### src/rtl/ram_rw_arb_rr.sv
// Single-port RAM access arbiter: round-robin or fixed-priority grant across NUM_PORTS
// requesters, with burst locking and a forced release when a lock owner stalls.
module ram_rw_arb_rr #(
    parameter int NUM_PORTS    = 4,
    parameter int ARB_MODE     = 0,
    parameter int LOCK_TIMEOUT = 16,
    parameter int PTR_W        = $clog2(NUM_PORTS)
) (
    input  logic                 aclk_s,
    input  logic                 rst,
    input  logic [NUM_PORTS-1:0] req,
    input  logic [NUM_PORTS-1:0] req_wr,
    input  logic [NUM_PORTS-1:0] wdata_ready,
    input  logic [NUM_PORTS-1:0] req_last,
    output logic [NUM_PORTS-1:0] ack,
    output logic [PTR_W-1:0]     ack_id,
    output logic                 locked,
    output logic [PTR_W-1:0]     lock_owner,
    output logic                 lock_timeout
);

    localparam logic [0:0]       ST_UNLOCKED = 1'b0;
    localparam logic [0:0]       ST_LOCKED   = 1'b1;
    localparam int               SUM_W       = PTR_W + 1;
    localparam logic [7:0]       TIMEOUT_CNT = 8'(LOCK_TIMEOUT);
    localparam logic [PTR_W-1:0] LAST_IDX    = PTR_W'(NUM_PORTS - 1);

    logic [0:0]           state_q, state_d;
    logic [PTR_W-1:0]     owner_q, owner_d;
    logic [PTR_W-1:0]     rr_ptr_q, rr_ptr_d;
    logic [7:0]           idle_cnt_q, idle_cnt_d;
    logic                 pulse_q, pulse_d;

    logic [NUM_PORTS-1:0] eligible;
    logic                 grant_valid;
    logic [PTR_W-1:0]     grant_idx;
    logic [SUM_W-1:0]     cand_sum;

    function automatic logic [PTR_W-1:0] next_idx(input logic [PTR_W-1:0] idx);
        return (idx == LAST_IDX) ? '0 : idx + 1'b1;
    endfunction

    assign eligible = req & (~req_wr | wdata_ready);

    // NOTE: every variable driven here gets a default first, so no path leaves it unassigned and no latch is inferred.
    always_comb begin
        grant_valid = 1'b0;
        grant_idx   = '0;
        cand_sum    = '0;
        if (state_q == ST_LOCKED) begin
            // The timeout cycle withholds the owner's grant so the release is clean.
            if (eligible[owner_q] && idle_cnt_q != TIMEOUT_CNT) begin
                grant_valid = 1'b1;
                grant_idx   = owner_q;
            end
        end else if (ARB_MODE == 1) begin
            for (int i = NUM_PORTS - 1; i >= 0; i--) begin
                if (eligible[i]) begin
                    grant_valid = 1'b1;
                    grant_idx   = PTR_W'(i);
                end
            end
        end else begin
            for (int k = 0; k < NUM_PORTS; k++) begin
                cand_sum = {1'b0, rr_ptr_q} + SUM_W'(k);
                if (cand_sum >= SUM_W'(NUM_PORTS)) begin
                    cand_sum = cand_sum - SUM_W'(NUM_PORTS);
                end
                if (!grant_valid && eligible[cand_sum[PTR_W-1:0]]) begin
                    grant_valid = 1'b1;
                    grant_idx   = cand_sum[PTR_W-1:0];
                end
            end
        end
        if (rst) begin
            grant_valid = 1'b0;
            grant_idx   = '0;
        end
    end

    assign ack    = grant_valid ? (NUM_PORTS'(1) << grant_idx) : '0;
    assign ack_id = grant_idx;

    always_comb begin
        state_d    = state_q;
        owner_d    = owner_q;
        rr_ptr_d   = rr_ptr_q;
        idle_cnt_d = idle_cnt_q;
        pulse_d    = 1'b0;
        if (state_q == ST_UNLOCKED) begin
            if (grant_valid) begin
                if (req_last[grant_idx]) begin
                    rr_ptr_d = next_idx(grant_idx);
                end else begin
                    state_d    = ST_LOCKED;
                    owner_d    = grant_idx;
                    idle_cnt_d = '0;
                end
            end
        end else if (grant_valid) begin
            idle_cnt_d = '0;
            if (req_last[grant_idx]) begin
                state_d  = ST_UNLOCKED;
                rr_ptr_d = next_idx(grant_idx);
            end
        end else if (idle_cnt_q == TIMEOUT_CNT) begin
            state_d    = ST_UNLOCKED;
            idle_cnt_d = '0;
            rr_ptr_d   = next_idx(owner_q);
        end else begin
            idle_cnt_d = idle_cnt_q + 8'd1;
            pulse_d    = (idle_cnt_q == TIMEOUT_CNT - 8'd1);
        end
    end

    // NOTE: sequential state uses non-blocking assignments so every register samples pre-edge values.
    always_ff @(posedge aclk_s) begin
        if (rst) begin
            state_q    <= ST_UNLOCKED;
            owner_q    <= '0;
            rr_ptr_q   <= '0;
            idle_cnt_q <= '0;
            pulse_q    <= 1'b0;
        end else begin
            state_q    <= state_d;
            owner_q    <= owner_d;
            rr_ptr_q   <= rr_ptr_d;
            idle_cnt_q <= idle_cnt_d;
            pulse_q    <= pulse_d;
        end
    end

    assign locked       = (state_q == ST_LOCKED);
    assign lock_owner   = owner_q;
    assign lock_timeout = pulse_q;

endmodule

### config.mk
export PLATFORM = ihp-sg13g2
export DESIGN_NAME = ram_rw_arb_rr
export DESIGN_NICKNAME = d
export VERILOG_FILES = /design/src/rtl/ram_rw_arb_rr.sv
export SDC_FILE = /design/constraint.sdc
export NUM_CORES = 1
export LEC_CHECK = 0
export BUFFER_PORTS_ARGS = -buffer_cell sg13g2_buf_2
export CORE_AREA = 22 22 85 88
export CTS_CLUSTER_SIZE = 4
export DETAILED_ROUTE_END_ITERATION = 12
export DIE_AREA = 0 0 107 110
export HOLD_SLACK_MARGIN = 0.1
export PLACE_DENSITY = 0.82
export SLEW_MARGIN = 20
export SYNTH_ARGS = -nofsm -noshare
export SYNTH_HDL_FRONTEND = slang
export SYNTH_SLANG_ARGS = --single-unit
### constraint.sdc
create_clock -name aclk_s -period 3.5 [get_ports aclk_s]
set_input_delay 0.175 -clock aclk_s [delete_from_list [all_inputs] [get_ports aclk_s]]
set_output_delay 0.175 -clock aclk_s [all_outputs]
set_load 0.05 [all_outputs]
**Word-level counts from Yosys, hierarchy flattened**

Cells that the tools add are included.

- Flip-flop bits (word level): 14
- Bits of input ports: 18
- Output and inout port bits: 10
- Word-level logic and storage cells: 105

- Add/sub/neg operators: 10
- $lt $le $gt $ge: 10
- Eq/ne operators: 6
- Shift operators: 1
- Mux-type cells: 55
- Bitwise gates (word level): 5
- Reduce and logical (&&, ||, !) cells: 13

Operator list:

| kind | count |
|---|---|
| 2-bit two-way mux | 22 |
| 8-bit two-way mux | 5 |
| 1-bit two-way mux | 21 |
| 2-bit by 3-bit less-than comparator with 1-bit output (second input constant) | 6 |
| 1-bit binary-select mux with 2-bit select | 6 |
| 3-bit greater-or-equal comparator (second input constant) | 3 |
| 8-bit by 1-bit adder with 8-bit output (second input constant) | 1 |
| 8-bit by 4-bit == test with 1-bit output (second input constant) | 1 |
| 8-bit by 5-bit == test with 1-bit output (second input constant) | 1 |
| 8-bit by 5-bit inequality test with 1-bit output (second input constant) | 1 |
| 2-bit by 1-bit subtractor with 2-bit output (second input constant) | 4 |
| 2-bit by 2-bit adder with 3-bit output (second input constant) | 2 |
| 2-bit by 1-bit adder with 2-bit output (second input constant) | 2 |
| 4-bit AND | 1 |
| 2-bit == test (second input constant) | 2 |
| 1-bit logical AND | 4 |
| 4-bit two-way mux | 1 |
| 4-bit NOT | 1 |
| 4-bit bitwise OR | 1 |
| 2-bit AND reduction | 2 |
| 2-bit nonzero test | 2 |
| 4-bit OR reduction | 1 |
| 1-bit by 2-bit << shifter with 4-bit output (first input constant) | 1 |
| 2-bit by 1-bit adder with 3-bit output (second input constant) | 1 |
| 5 further kinds | 8 |

**Longest topological paths before layout**

Gate-level depths: netlist of the first run.

- Word-level depth: 25
- Depth in mapped cells: 10
- Depth with buffers taken out: 9

**Least setup slack after synthesis of the first run**

No wires, ideal clock.

- Path kind: register -> output
- Start point: reg owner_q[0] (netlist: lock_owner[0])
- End point: out ack[0]
- Data arrival time: 1697 ps
- Data required time: 3325 ps
- Slack: 1628 ps
- Stages on the path, launching flop included: 6
- Path buffers: 0
- Path through: dfrbpq_1 > mux4_1 > a22oi_1 > a21o_1 > inv_1 > nor3_1

- Cells in the longest elaborated chain, start to end: 8
- Elaborated cells on any way between the ends: 11
- Those cells by class: shift (1); mux (9); reduce/logical (1)

Ends and longest elaborated chain:

| item | RTL line | text |
|---|---|---|
| start: declaration | 29 | `logic [PTR_W-1:0] owner_q, owner_d;` |
| start signal: assignment | 126 | `owner_q <= owner_d;` |
| 1-bit binary-select mux with 2-bit select | 52 | `if (eligible[owner_q] && idle_cnt_q != TIMEOUT_CNT) begin` |
| 1-bit two-way mux (not written as such) | 52 |  |
| 1-bit logical AND | 52 |  |
| 2-bit two-way mux (*) | 52 |  |
| 2-bit two-way mux (*) | 50 | `if (state_q == ST_LOCKED) begin` |
| 2-bit two-way mux (*) | 75 | `if (rst) begin` |
| named net ack_id[0] | 16 | `output logic [PTR_W-1:0] ack_id,` |
| 1-bit by 2-bit << shifter with 4-bit output (*) | 81 | `assign ack = grant_valid ? (NUM_PORTS'(1) << grant_idx) : '0;` |
| 4-bit two-way mux (*) | 81 |  |
| end: declaration | 15 | `output logic [NUM_PORTS-1:0] ack,` |

Mark *: on every way through the listed nets, which the timed path passes. The rest lies on a longest branch. The select of a mux whose other input is x is not followed.

**Worst setup path after layout of the first run**

- Start point: reg state_q (netlist: locked)
- End point: reg owner_q[0] (netlist: lock_owner[0])

- Cells in the longest elaborated chain, start to end: 6
- Elaborated cells on any way between the ends: 9
- Those cells by class: mux (6); bitwise (2); reduce/logical (1)

Ends and longest elaborated chain:

| item | RTL line | text |
|---|---|---|
| start: declaration | 28 | `logic [0:0] state_q, state_d;` |
| start signal: assignment | 125 | `state_q <= state_d;` |
| 2-bit two-way mux | 50 |  |
| 2-bit two-way mux | 75 |  |
| 1-bit binary-select mux with 2-bit select | 92 | `if (req_last[grant_idx]) begin` |
| 1-bit two-way mux (not written as such) | 92 |  |
| 1-bit NOT (no source line) | - |  |
| 3-bit AND reduction (no source line) | - |  |

Parallel ways exist; a longest one is shown, timed or not. The select of a mux whose other input is x is not followed.
A chain may end at the register's enable or synchronous reset.

==> impl_metrics.tcl, run 1 <==
set metrics [dict create \
    hold_path_class "in -> reg" \
    cts.path.max_buffers 2 \
    drt_wl_total_um 4500 \
    syn_inst 159 \
    drt_pass1_iterations 4 \
    syn_area_um2 2140 \
    finalSetupTns_ps 0 \
    drt-metal2-wl_um 2390 \
    ys.flop_type "dfrbpq_1" \
    num-nets-final 220 \
    yosys.area.top_type "dfrbpq_1" \
    yosys-top-cells-area "dfrbpq_1 32%, a21oi_1 6.8%, nand3_1 4.7%, inv_1 4.3%, nand2_1 4.1%" \
    vias 1283 \
    die_h_um 110 \
    drc_errors 0 \
    clk_latency_ps 180 \
    ir_worst_vdd_uv 1490 \
    postCtsHoldBufs 0 \
    die_area_um2 11800 \
    synth_top_cell_area_share_pct 32.1 \
    finalWorstSetupSlack_ps 1570 \
    status "complete, no violations" \
    grt_max_degree 9 \
    cts_setup_buffers 0 \
    cp.required_ps 3570 \
    fin_area_um2 2460 \
    rrSetupSlack_ps 1570 \
    fin_hold_ws_ps 132 \
    wl_metal4_um 291 \
    antenna_found_initial 0 \
    gp_congestion 0.507 \
    power.density_nw_per_um2 240 \
    cts_made_buffers 3 \
    dpl-instance-area_um2 2440 \
    worst_ep_arrival_time_ps 2000 \
    start_kind "flip-flop" \
    clk_pin_slew_worst_paths_ps 80 \
    finalSetupViolCount 0 \
    rsz0062_at_grt "no" \
    nFillCells 225 \
    crit_path_max_fanout 8 \
    p_leak_nw 107 \
    synthMostInstantiatedCell "inv_1" \
    core_area_um2 4040 \
    clock_skew_ps 6.10 \
    grt_overflow 0 \
    dpl.hpwl_um 3720 \
    hold_viol_final 0 \
    ioPinCount 28 \
    syn_avg_cell_area_um2 13.4 \
    grt_pass1_wl_um 7210 \
    rows 17 \
    critical_path_class "reg -> reg" \
    clkSinkCount 14 \
    worst_pin_slew_ps 371 \
    ys_seq_elements 14 \
    fin_crit_sh_pct 55.1 \
    die_w_um 107 \
    ys_types 35 \
    nWellTaps 0 \
    via_per_inst 6.42 \
    initial_core_util_pct 52.9 \
    fin_crit_ps 1930 \
    wl_per_cell_um 22.5 \
    cts_tree "built" \
    grt_pass1_vias 1188 \
    place_ws_ps 1550 \
    grt_usage_pct 5.32 \
    critPathCaptureType "flip-flop" \
    drt_iter0_markers 110 \
    wl_metal3_um 1820 \
    drive_gt1_share_pct 20.0 \
    maxSlewViolCount 0 \
    ant_nets 0 \
    drv_fanout 0 \
    top_layer "Metal4" \
    fmax_ghz 0.519 \
    regArea_um2 686 \
    h-tree-depth 1 \
    cts-resized-gates 0 \
    root_buffer "buf_2" \
    synthTopCellsByCount "17 x inv_1, 16 x a21oi_1, 14 x dfrbpq_1" \
    port_buffers 27 \
    synth_warnings 1 \
    slew-limit-headroom_pct 85.2 \
    ys_seq_area_share_pct 32.1 \
    p_total_mw 0.592 \
    multi_input_area_um2 1280 \
    antennaDiodeCount 0 \
    maxCapViolCount 0 \
    synthToLayoutAreaGrowth_pct 15.4 \
]
-- per-stage QoR --
| stage | std cells | utilization (%) |
|---|---|---|
| 5_1_grt | 200 | 61.0 |
| 2_1_floorplan | 172 | - |
| 4_1_cts | 200 | 61.0 |
| 3_5_place_dp | 197 | 60.3 |
| 3_3_place_gp | 197 | 60.3 |
| 6_report | 200 | 61.0 |
-- sequential cells by signal (all words and copies together), names as in the netlist --
name / flops
lock_timeout: 1
rr_ptr_q: 2
lock_owner: 2
idle_cnt_q: 8
locked: 1
-- power breakdown --
part,total [mW],internal [mW],switching [mW]
Sequential,0.274,0.249,0.0254
Combinational,0.267,0.101,0.166
Clock,0.0506,0.0174,0.0332
Total,0.592,0.368,0.225
-- final timing paths --
path	endpoint	depth (start not counted)	start
max	lock_owner[0]	8	locked
min	idle_cnt_q[1]	2	rst
max reg2reg	lock_owner[0]	8	locked
min reg2reg	idle_cnt_q[7]	2	idle_cnt_q[7]
-- layout make-up --
type                       instances  share of cell area (%)
multi-input combinational        121                    52.1
sequential                        14                    27.8
timing repair buffer              30                    10.8
tie                               14                    4.12
inverter                          18                    4.05
clock buffer                       3                    1.10
-- worst max-delay path: stages (launching register included) --
cell      delay, ps
dfrbpq_1        230
buf_1           150
inv_2           100
nand3_1         110
o21ai_1         330
mux2_1          240
a22oi_1         270
nand3_1         220
mux2_1          170
-- cell families after synthesis --
kind of cell              after synthesis  share of synthesized area, %
DFF                                    14                          32.1
xor gates and xnor gates                1                         0.680
buffers and inverters                  23                          7.48
and+or+nand+nor                        76                          34.2
other                                   1                         0.340
AOI/OAI and AO/OA                      38                          19.1
muxes                                   6                          6.12
-- cell usage in the layout (no fill, tap or decap) --
cell | Yosys | routed
and4_2 | 1 | 1
nor2b_1 | 6 | 6
buf_2 | 1 | 30
or2_1 | 1 | 1
inv_2 | 1 | 1
nand2b_1 | 2 | 2
mux4_1 | 1 | 1
inv_1 | 17 | 17
a221oi_1 | 5 | 5
nor4_2 | 1 | 1
or3_2 | 1 | 1
nor2_1 | 11 | 11
mux2_1 | 4 | 4
or2_2 | 1 | 1
nand4_1 | 8 | 8
and3_1 | 5 | 5
mux2_2 | 1 | 1
nor4_1 | 1 | 1
nand2_2 | 1 | 1
buf_1 | 1 | 3
nand3_1 | 11 | 11
a21o_1 | 6 | 6
tiehi | 1 | 14
xor2_1 | 1 | 1
a22oi_1 | 8 | 8
and2_2 | 1 | 1
and2_1 | 7 | 7
dfrbpq_1 | 14 | 14
nor3_1 | 3 | 3
and4_1 | 1 | 1
nand2_1 | 12 | 12
nand2b_2 | 2 | 2
o21ai_1 | 3 | 3
a21oi_1 | 16 | 16
-- routing by layer --
layer	up-vias	track usage, %
Metal5	-	0
Metal4	0	0
Metal3	64	7.26
Metal2	571	14.9
Metal1	648	-
(Power assumes the default switching activity.)
==> run 2: changes to the inputs <==
Clock period 3.5 ns to 2 ns, I/O delays scaled along.
==> impl_metrics.tcl, run 2 (same netlist as run 1, synthesis figures left out) <==
set metrics [dict create \
    finalSetupTns_ps 0 \
    drt_iter0_markers 118 \
    ant_nets 0 \
    clock_skew_ps 7.39 \
    cp.required_ps 2070 \
    grt_pass1_wl_um 7540 \
    worstHoldStart "req_last[0]" \
    setup.worst_path.start "idle_cnt_q[0]" \
    fin_crit_sh_pct 91.5 \
    slew-limit-headroom_pct 91.6 \
    grt_usage_pct 5.80 \
    final_common_cell "buf_2" \
    drc_errors 0 \
    die_area_um2 11800 \
    clkSinkCount 14 \
    dpl.hpwl_um 4020 \
    rsz0062_at_grt "no" \
    p_total_mw 1.07 \
    core_area_um2 4040 \
    fin_crit_ps 1830 \
    wl_per_cell_um 24.4 \
    initial_core_util_pct 52.9 \
    drt_wl_total_um 5000 \
    num-nets-final 225 \
    worst_pin_slew_ps 210 \
    fmax_ghz 0.547 \
    clk_pin_slew_worst_paths_ps 80 \
    whs_path_depth 3 \
    nFillCells 209 \
    synthToLayoutAreaGrowth_pct 17.6 \
    die_h_um 110 \
    maxCapViolCount 0 \
    port_buffers 27 \
    die_w_um 107 \
    start_kind "flip-flop" \
    mostFrequentLayoutCells "31 x buf_2, 17 x inv_1, 16 x a21oi_1" \
    layoutNonFillerInstCount 205 \
    cpMostUsedCell "a22oi_1" \
    dpl.cell_count 198 \
    gp_congestion 0.517 \
    cts.path.max_buffers 2 \
    root_buffer "buf_2" \
    clk_latency_ps 180 \
    status "complete, no violations" \
    post-route-util_pct 62.1 \
    hold_path_class "in -> reg" \
    worst_ep_arrival_time_ps 1900 \
    critPathCaptureType "flip-flop" \
    largest_reg_flops 8 \
    reg2reg_depth 9 \
    critPathMaxStageDelay_ps 250 \
    finalWorstSetupSlack_ps 171 \
    via_per_inst 6.64 \
    grt_pass1_vias 1280 \
    place_ws_ps 207 \
    antennaDiodeCount 0 \
    finalSetupViolCount 0 \
    crit_path_cell_trace "nor4_2 -> nand4_1 -> and3_1 -> a22oi_1 -> nand2_2 -> a22oi_1 -> buf_2 -> nand3_1 -> mux2_1" \
    h-tree-depth 1 \
    power.density_nw_per_um2 425 \
    drt_pass1_iterations 4 \
    ir_worst_vdd_uv 3090 \
    nWellTaps 0 \
    rows 17 \
    drive_gt1_share_pct 20.0 \
    cts_tree "built" \
    vias 1362 \
    ioPinCount 28 \
    rr_startpoint "idle_cnt_q[0]" \
    critPathSlowestCell "dfrbpq_1" \
    grt_overflow 0 \
    hold_viol_final 0 \
    antenna_found_initial 0 \
    cts_made_buffers 3 \
    drv_fanout 0 \
    p_leak_nw 108 \
    maxSlewViolCount 0 \
    crit_path_max_fanout 7 \
    grt_max_degree 9 \
    largest-register "idle_cnt_q" \
    critical_path_class "reg -> reg" \
]
run 2: through the flow:
step / hold slack, ps / area (um2)
4_1_cts: 117 / 2490
3_3_place_gp: 263 / 2440
6_report: 134 / 2510
5_1_grt: 136 / 2510
3_5_place_dp: 268 / 2440
2_1_floorplan: 217 / 2230
run 2: worst max-delay path: cells and delay by family (launching register included):
family	cells	cell delay, ps
compound gates	2	300
flops	1	250
mux	1	170
simple gates	5	840
buf+inv	1	150
run 2: final timing paths:
kind	endpoint	slack, ps
worst max-delay path	lock_owner[1]	170
worst min-delay path	rr_ptr_q[0]	130
worst min register to register	idle_cnt_q[7]	340
worst max register to register	lock_owner[1]	170
run 2: cell type report:
cell class | instances | area (um2) | area share (%)
Tie cell | 14 | 102 | 4.05
Multi-Input combinational cell | 121 | 1280 | 51.1
Timing Repair Buffer | 35 | 314 | 12.5
Sequential cell | 14 | 686 | 27.3
Clock buffer | 3 | 27.2 | 1.08
Inverter | 18 | 99.8 | 3.97
run 2: where the power goes:
part	internal [mW]	total (mW)	switching [mW]
combinational	0.190	0.501	0.312
clock	0.0303	0.0862	0.0558
sequential	0.436	0.480	0.0442
total	0.656	1.07	0.412
run 2: per-layer routing:
| layer | vias to the layer above | GRT usage, % | routed length [um] |
|---|---|---|---|
| Metal3 | 76 | 8.12 | 2050 |
| Metal5 | - | 0 | 0 |
| Metal4 | 0 | 0.449 | 452 |
| Metal1 | 657 | - | - |
| Metal2 | 629 | 15.5 | 2490 |
run 2: timing repair:
item,4_1_cts,5_1_grt
gates resized for setup,0,0
hold buffers,1,0
endpoints found under the setup margin,0,2
setup buffers,0,3
hold endpoints to repair,1,0
==> run 3: changes to the inputs <==
Settings changed: RECOVER_POWER from default to 100.
Clock period 2 ns to 2.1 ns, I/O delays scaled along.
==> impl_metrics.tcl, run 3 (same netlist as run 1, synthesis figures left out) <==
set metrics [dict create \
    h-tree-depth 1 \
    num-nets-final 221 \
    crit_path_max_fanout 8 \
    crit_buf_inv 0 \
    finalWorstSetupSlack_ps 180 \
    dpl.hpwl_um 3650 \
    grt_pass1_vias 1222 \
    dpl.cell_count 197 \
    swShare_pct 38.1 \
    fin_area_um2 2460 \
    worst_pin_slew_ps 349 \
    postCtsHoldBufs 1 \
    nFillCells 232 \
    cts-resized-gates 0 \
    fmax_ghz 0.521 \
    maxSlewViolCount 0 \
    p_clk_share_pct 8.5 \
    ir_worst_vdd_uv 3430 \
    port_buffers 27 \
    cts_made_buffers 3 \
    clock_skew_ps 6.56 \
    gp_congestion 0.498 \
    wl_metal3_um 1810 \
    p_seq_share_pct 46.9 \
    drive_gt1_share_pct 14.9 \
    drt_wl_total_um 4400 \
    rows 17 \
    power_switching_mw 0.371 \
    root_buffer "buf_2" \
    fin_hold_ws_ps 122 \
    layoutNonFillerInstCount 201 \
    start_kind "flip-flop" \
    synthToLayoutAreaGrowth_pct 15.3 \
    drv_fanout 0 \
    vias 1259 \
    pwr-share-comb_pct 44.5 \
    place_ws_ps 212 \
    cp.required_ps 2170 \
    critical_path_class "reg -> reg" \
    p_int_mw 0.604 \
    rsz0062_at_grt "no" \
    largest-register "idle_cnt_q" \
    core_area_um2 4040 \
    p_leak_nw 107 \
    critPathSlowestCell "dfrbpq_1" \
    finalSetupTns_ps 0 \
    via_per_inst 6.26 \
    cts_setup_buffers 0 \
    maxCapViolCount 0 \
    grt_max_degree 9 \
    mostFrequentLayoutCells "20 x buf_2, 17 x inv_1, 16 x a21oi_1" \
    critPathCaptureType "flip-flop" \
    hold_viol_final 0 \
    initial_core_util_pct 52.9 \
    clk_latency_ps 180 \
    die_w_um 107 \
    clk_pin_slew_worst_paths_ps 80 \
    antenna_found_initial 0 \
    drc_errors 0 \
    power.density_nw_per_um2 396 \
    fin_crit_sh_pct 91.5 \
    largest_reg_flops 8 \
    drt-metal2-wl_um 2370 \
    drt_iter0_markers 110 \
    critPathMaxStageDelay_ps 320 \
    hold_path_class "in -> reg" \
    wl_metal4_um 204 \
    cts_tree "built" \
    wl_per_cell_um 21.9 \
    worst_ep_arrival_time_ps 1990 \
    ant_nets 0 \
    status "complete, no violations" \
    drt_pass1_iterations 4 \
    cts.path.max_buffers 2 \
    grt_usage_pct 5.45 \
    ioPinCount 28 \
    slew-limit-headroom_pct 86.1 \
    finalSetupViolCount 0 \
    dpl-instance-area_um2 2440 \
    grt_overflow 0 \
    final_common_cell "buf_2" \
    die_area_um2 11800 \
    grt_pass1_wl_um 7190 \
    fin_crit_ps 1920 \
    die_h_um 110 \
    antennaDiodeCount 0 \
    nWellTaps 0 \
    crit_path_cell_trace "and2_1 -> a22oi_1 -> or3_2 -> o21ai_1 -> mux2_1 -> a22oi_1 -> nand3_1 -> mux2_1" \
    clkSinkCount 14 \
    crit_family "simple AND/OR/NAND/NOR gates" \
]
## run 3: changes by cell type in the layout (fill, tap and decap cells not counted)
cell and change:
buf_1 +7, buf_2 -11
## run 3: metal layers
layer   global-route usage, %  part of all wire, %  up-vias
Metal5                      0                 0.11        -
Metal4                      0                  4.6        4
Metal3                   7.48                   41       46
Metal2                   15.2                   54      561
Metal1                      -                    -      648
## run 3: area by class of cell
| type | instances | area [um2] | share of cell area, % |
|---|---|---|---|
| clock buffers | 3 | 27.2 | 1.11 |
| flip-flops and latches | 14 | 686 | 27.9 |
| inverters | 18 | 99.8 | 4.05 |
| repair buffers | 31 | 265 | 10.8 |
| multi-input cells | 121 | 1280 | 52.1 |
| tie cells | 14 | 102 | 4.13 |
## run 3: power groups by stage
stage | Clock, mW | Sequential (mW) | Combinational [mW]
floorplan | 0 | 0.482 | 0.327
global placement | 0 | 0.467 | 0.423
detailed placement | 0 | 0.467 | 0.435
CTS | 0.0874 | 0.458 | 0.438
global route | 0.0939 | 0.462 | 0.475
finish | 0.0832 | 0.458 | 0.434
## run 3: path summary, 6_finish.rpt
| path | to | slack (ps) | depth (start not counted) | start |
|---|---|---|---|---|
| worst min-delay path | rr_ptr_q[0] | 120 | 3 | req_last[0] |
| worst max-delay path | lock_owner[1] | 180 | 8 | lock_owner[0] |
| worst max register to register | lock_owner[1] | 180 | 8 | lock_owner[0] |
| worst min register to register | idle_cnt_q[7] | 330 | 2 | idle_cnt_q[7] |
## run 3: tightest hold or removal path, stage by stage
cell and delay, ps:
buf_2 70, nand3_1 50, a21oi_1 60
## run 3: through the flow
| stage | power [mW] | util (%) |
|---|---|---|
| 5_1_grt | 1.03 | 60.9 |
| 6_report | 0.976 | 60.9 |
| 4_1_cts | 0.984 | 61.4 |
| 2_1_floorplan | 0.810 | - |
| 3_3_place_gp | 0.890 | 60.3 |
| 3_5_place_dp | 0.902 | 60.3 |
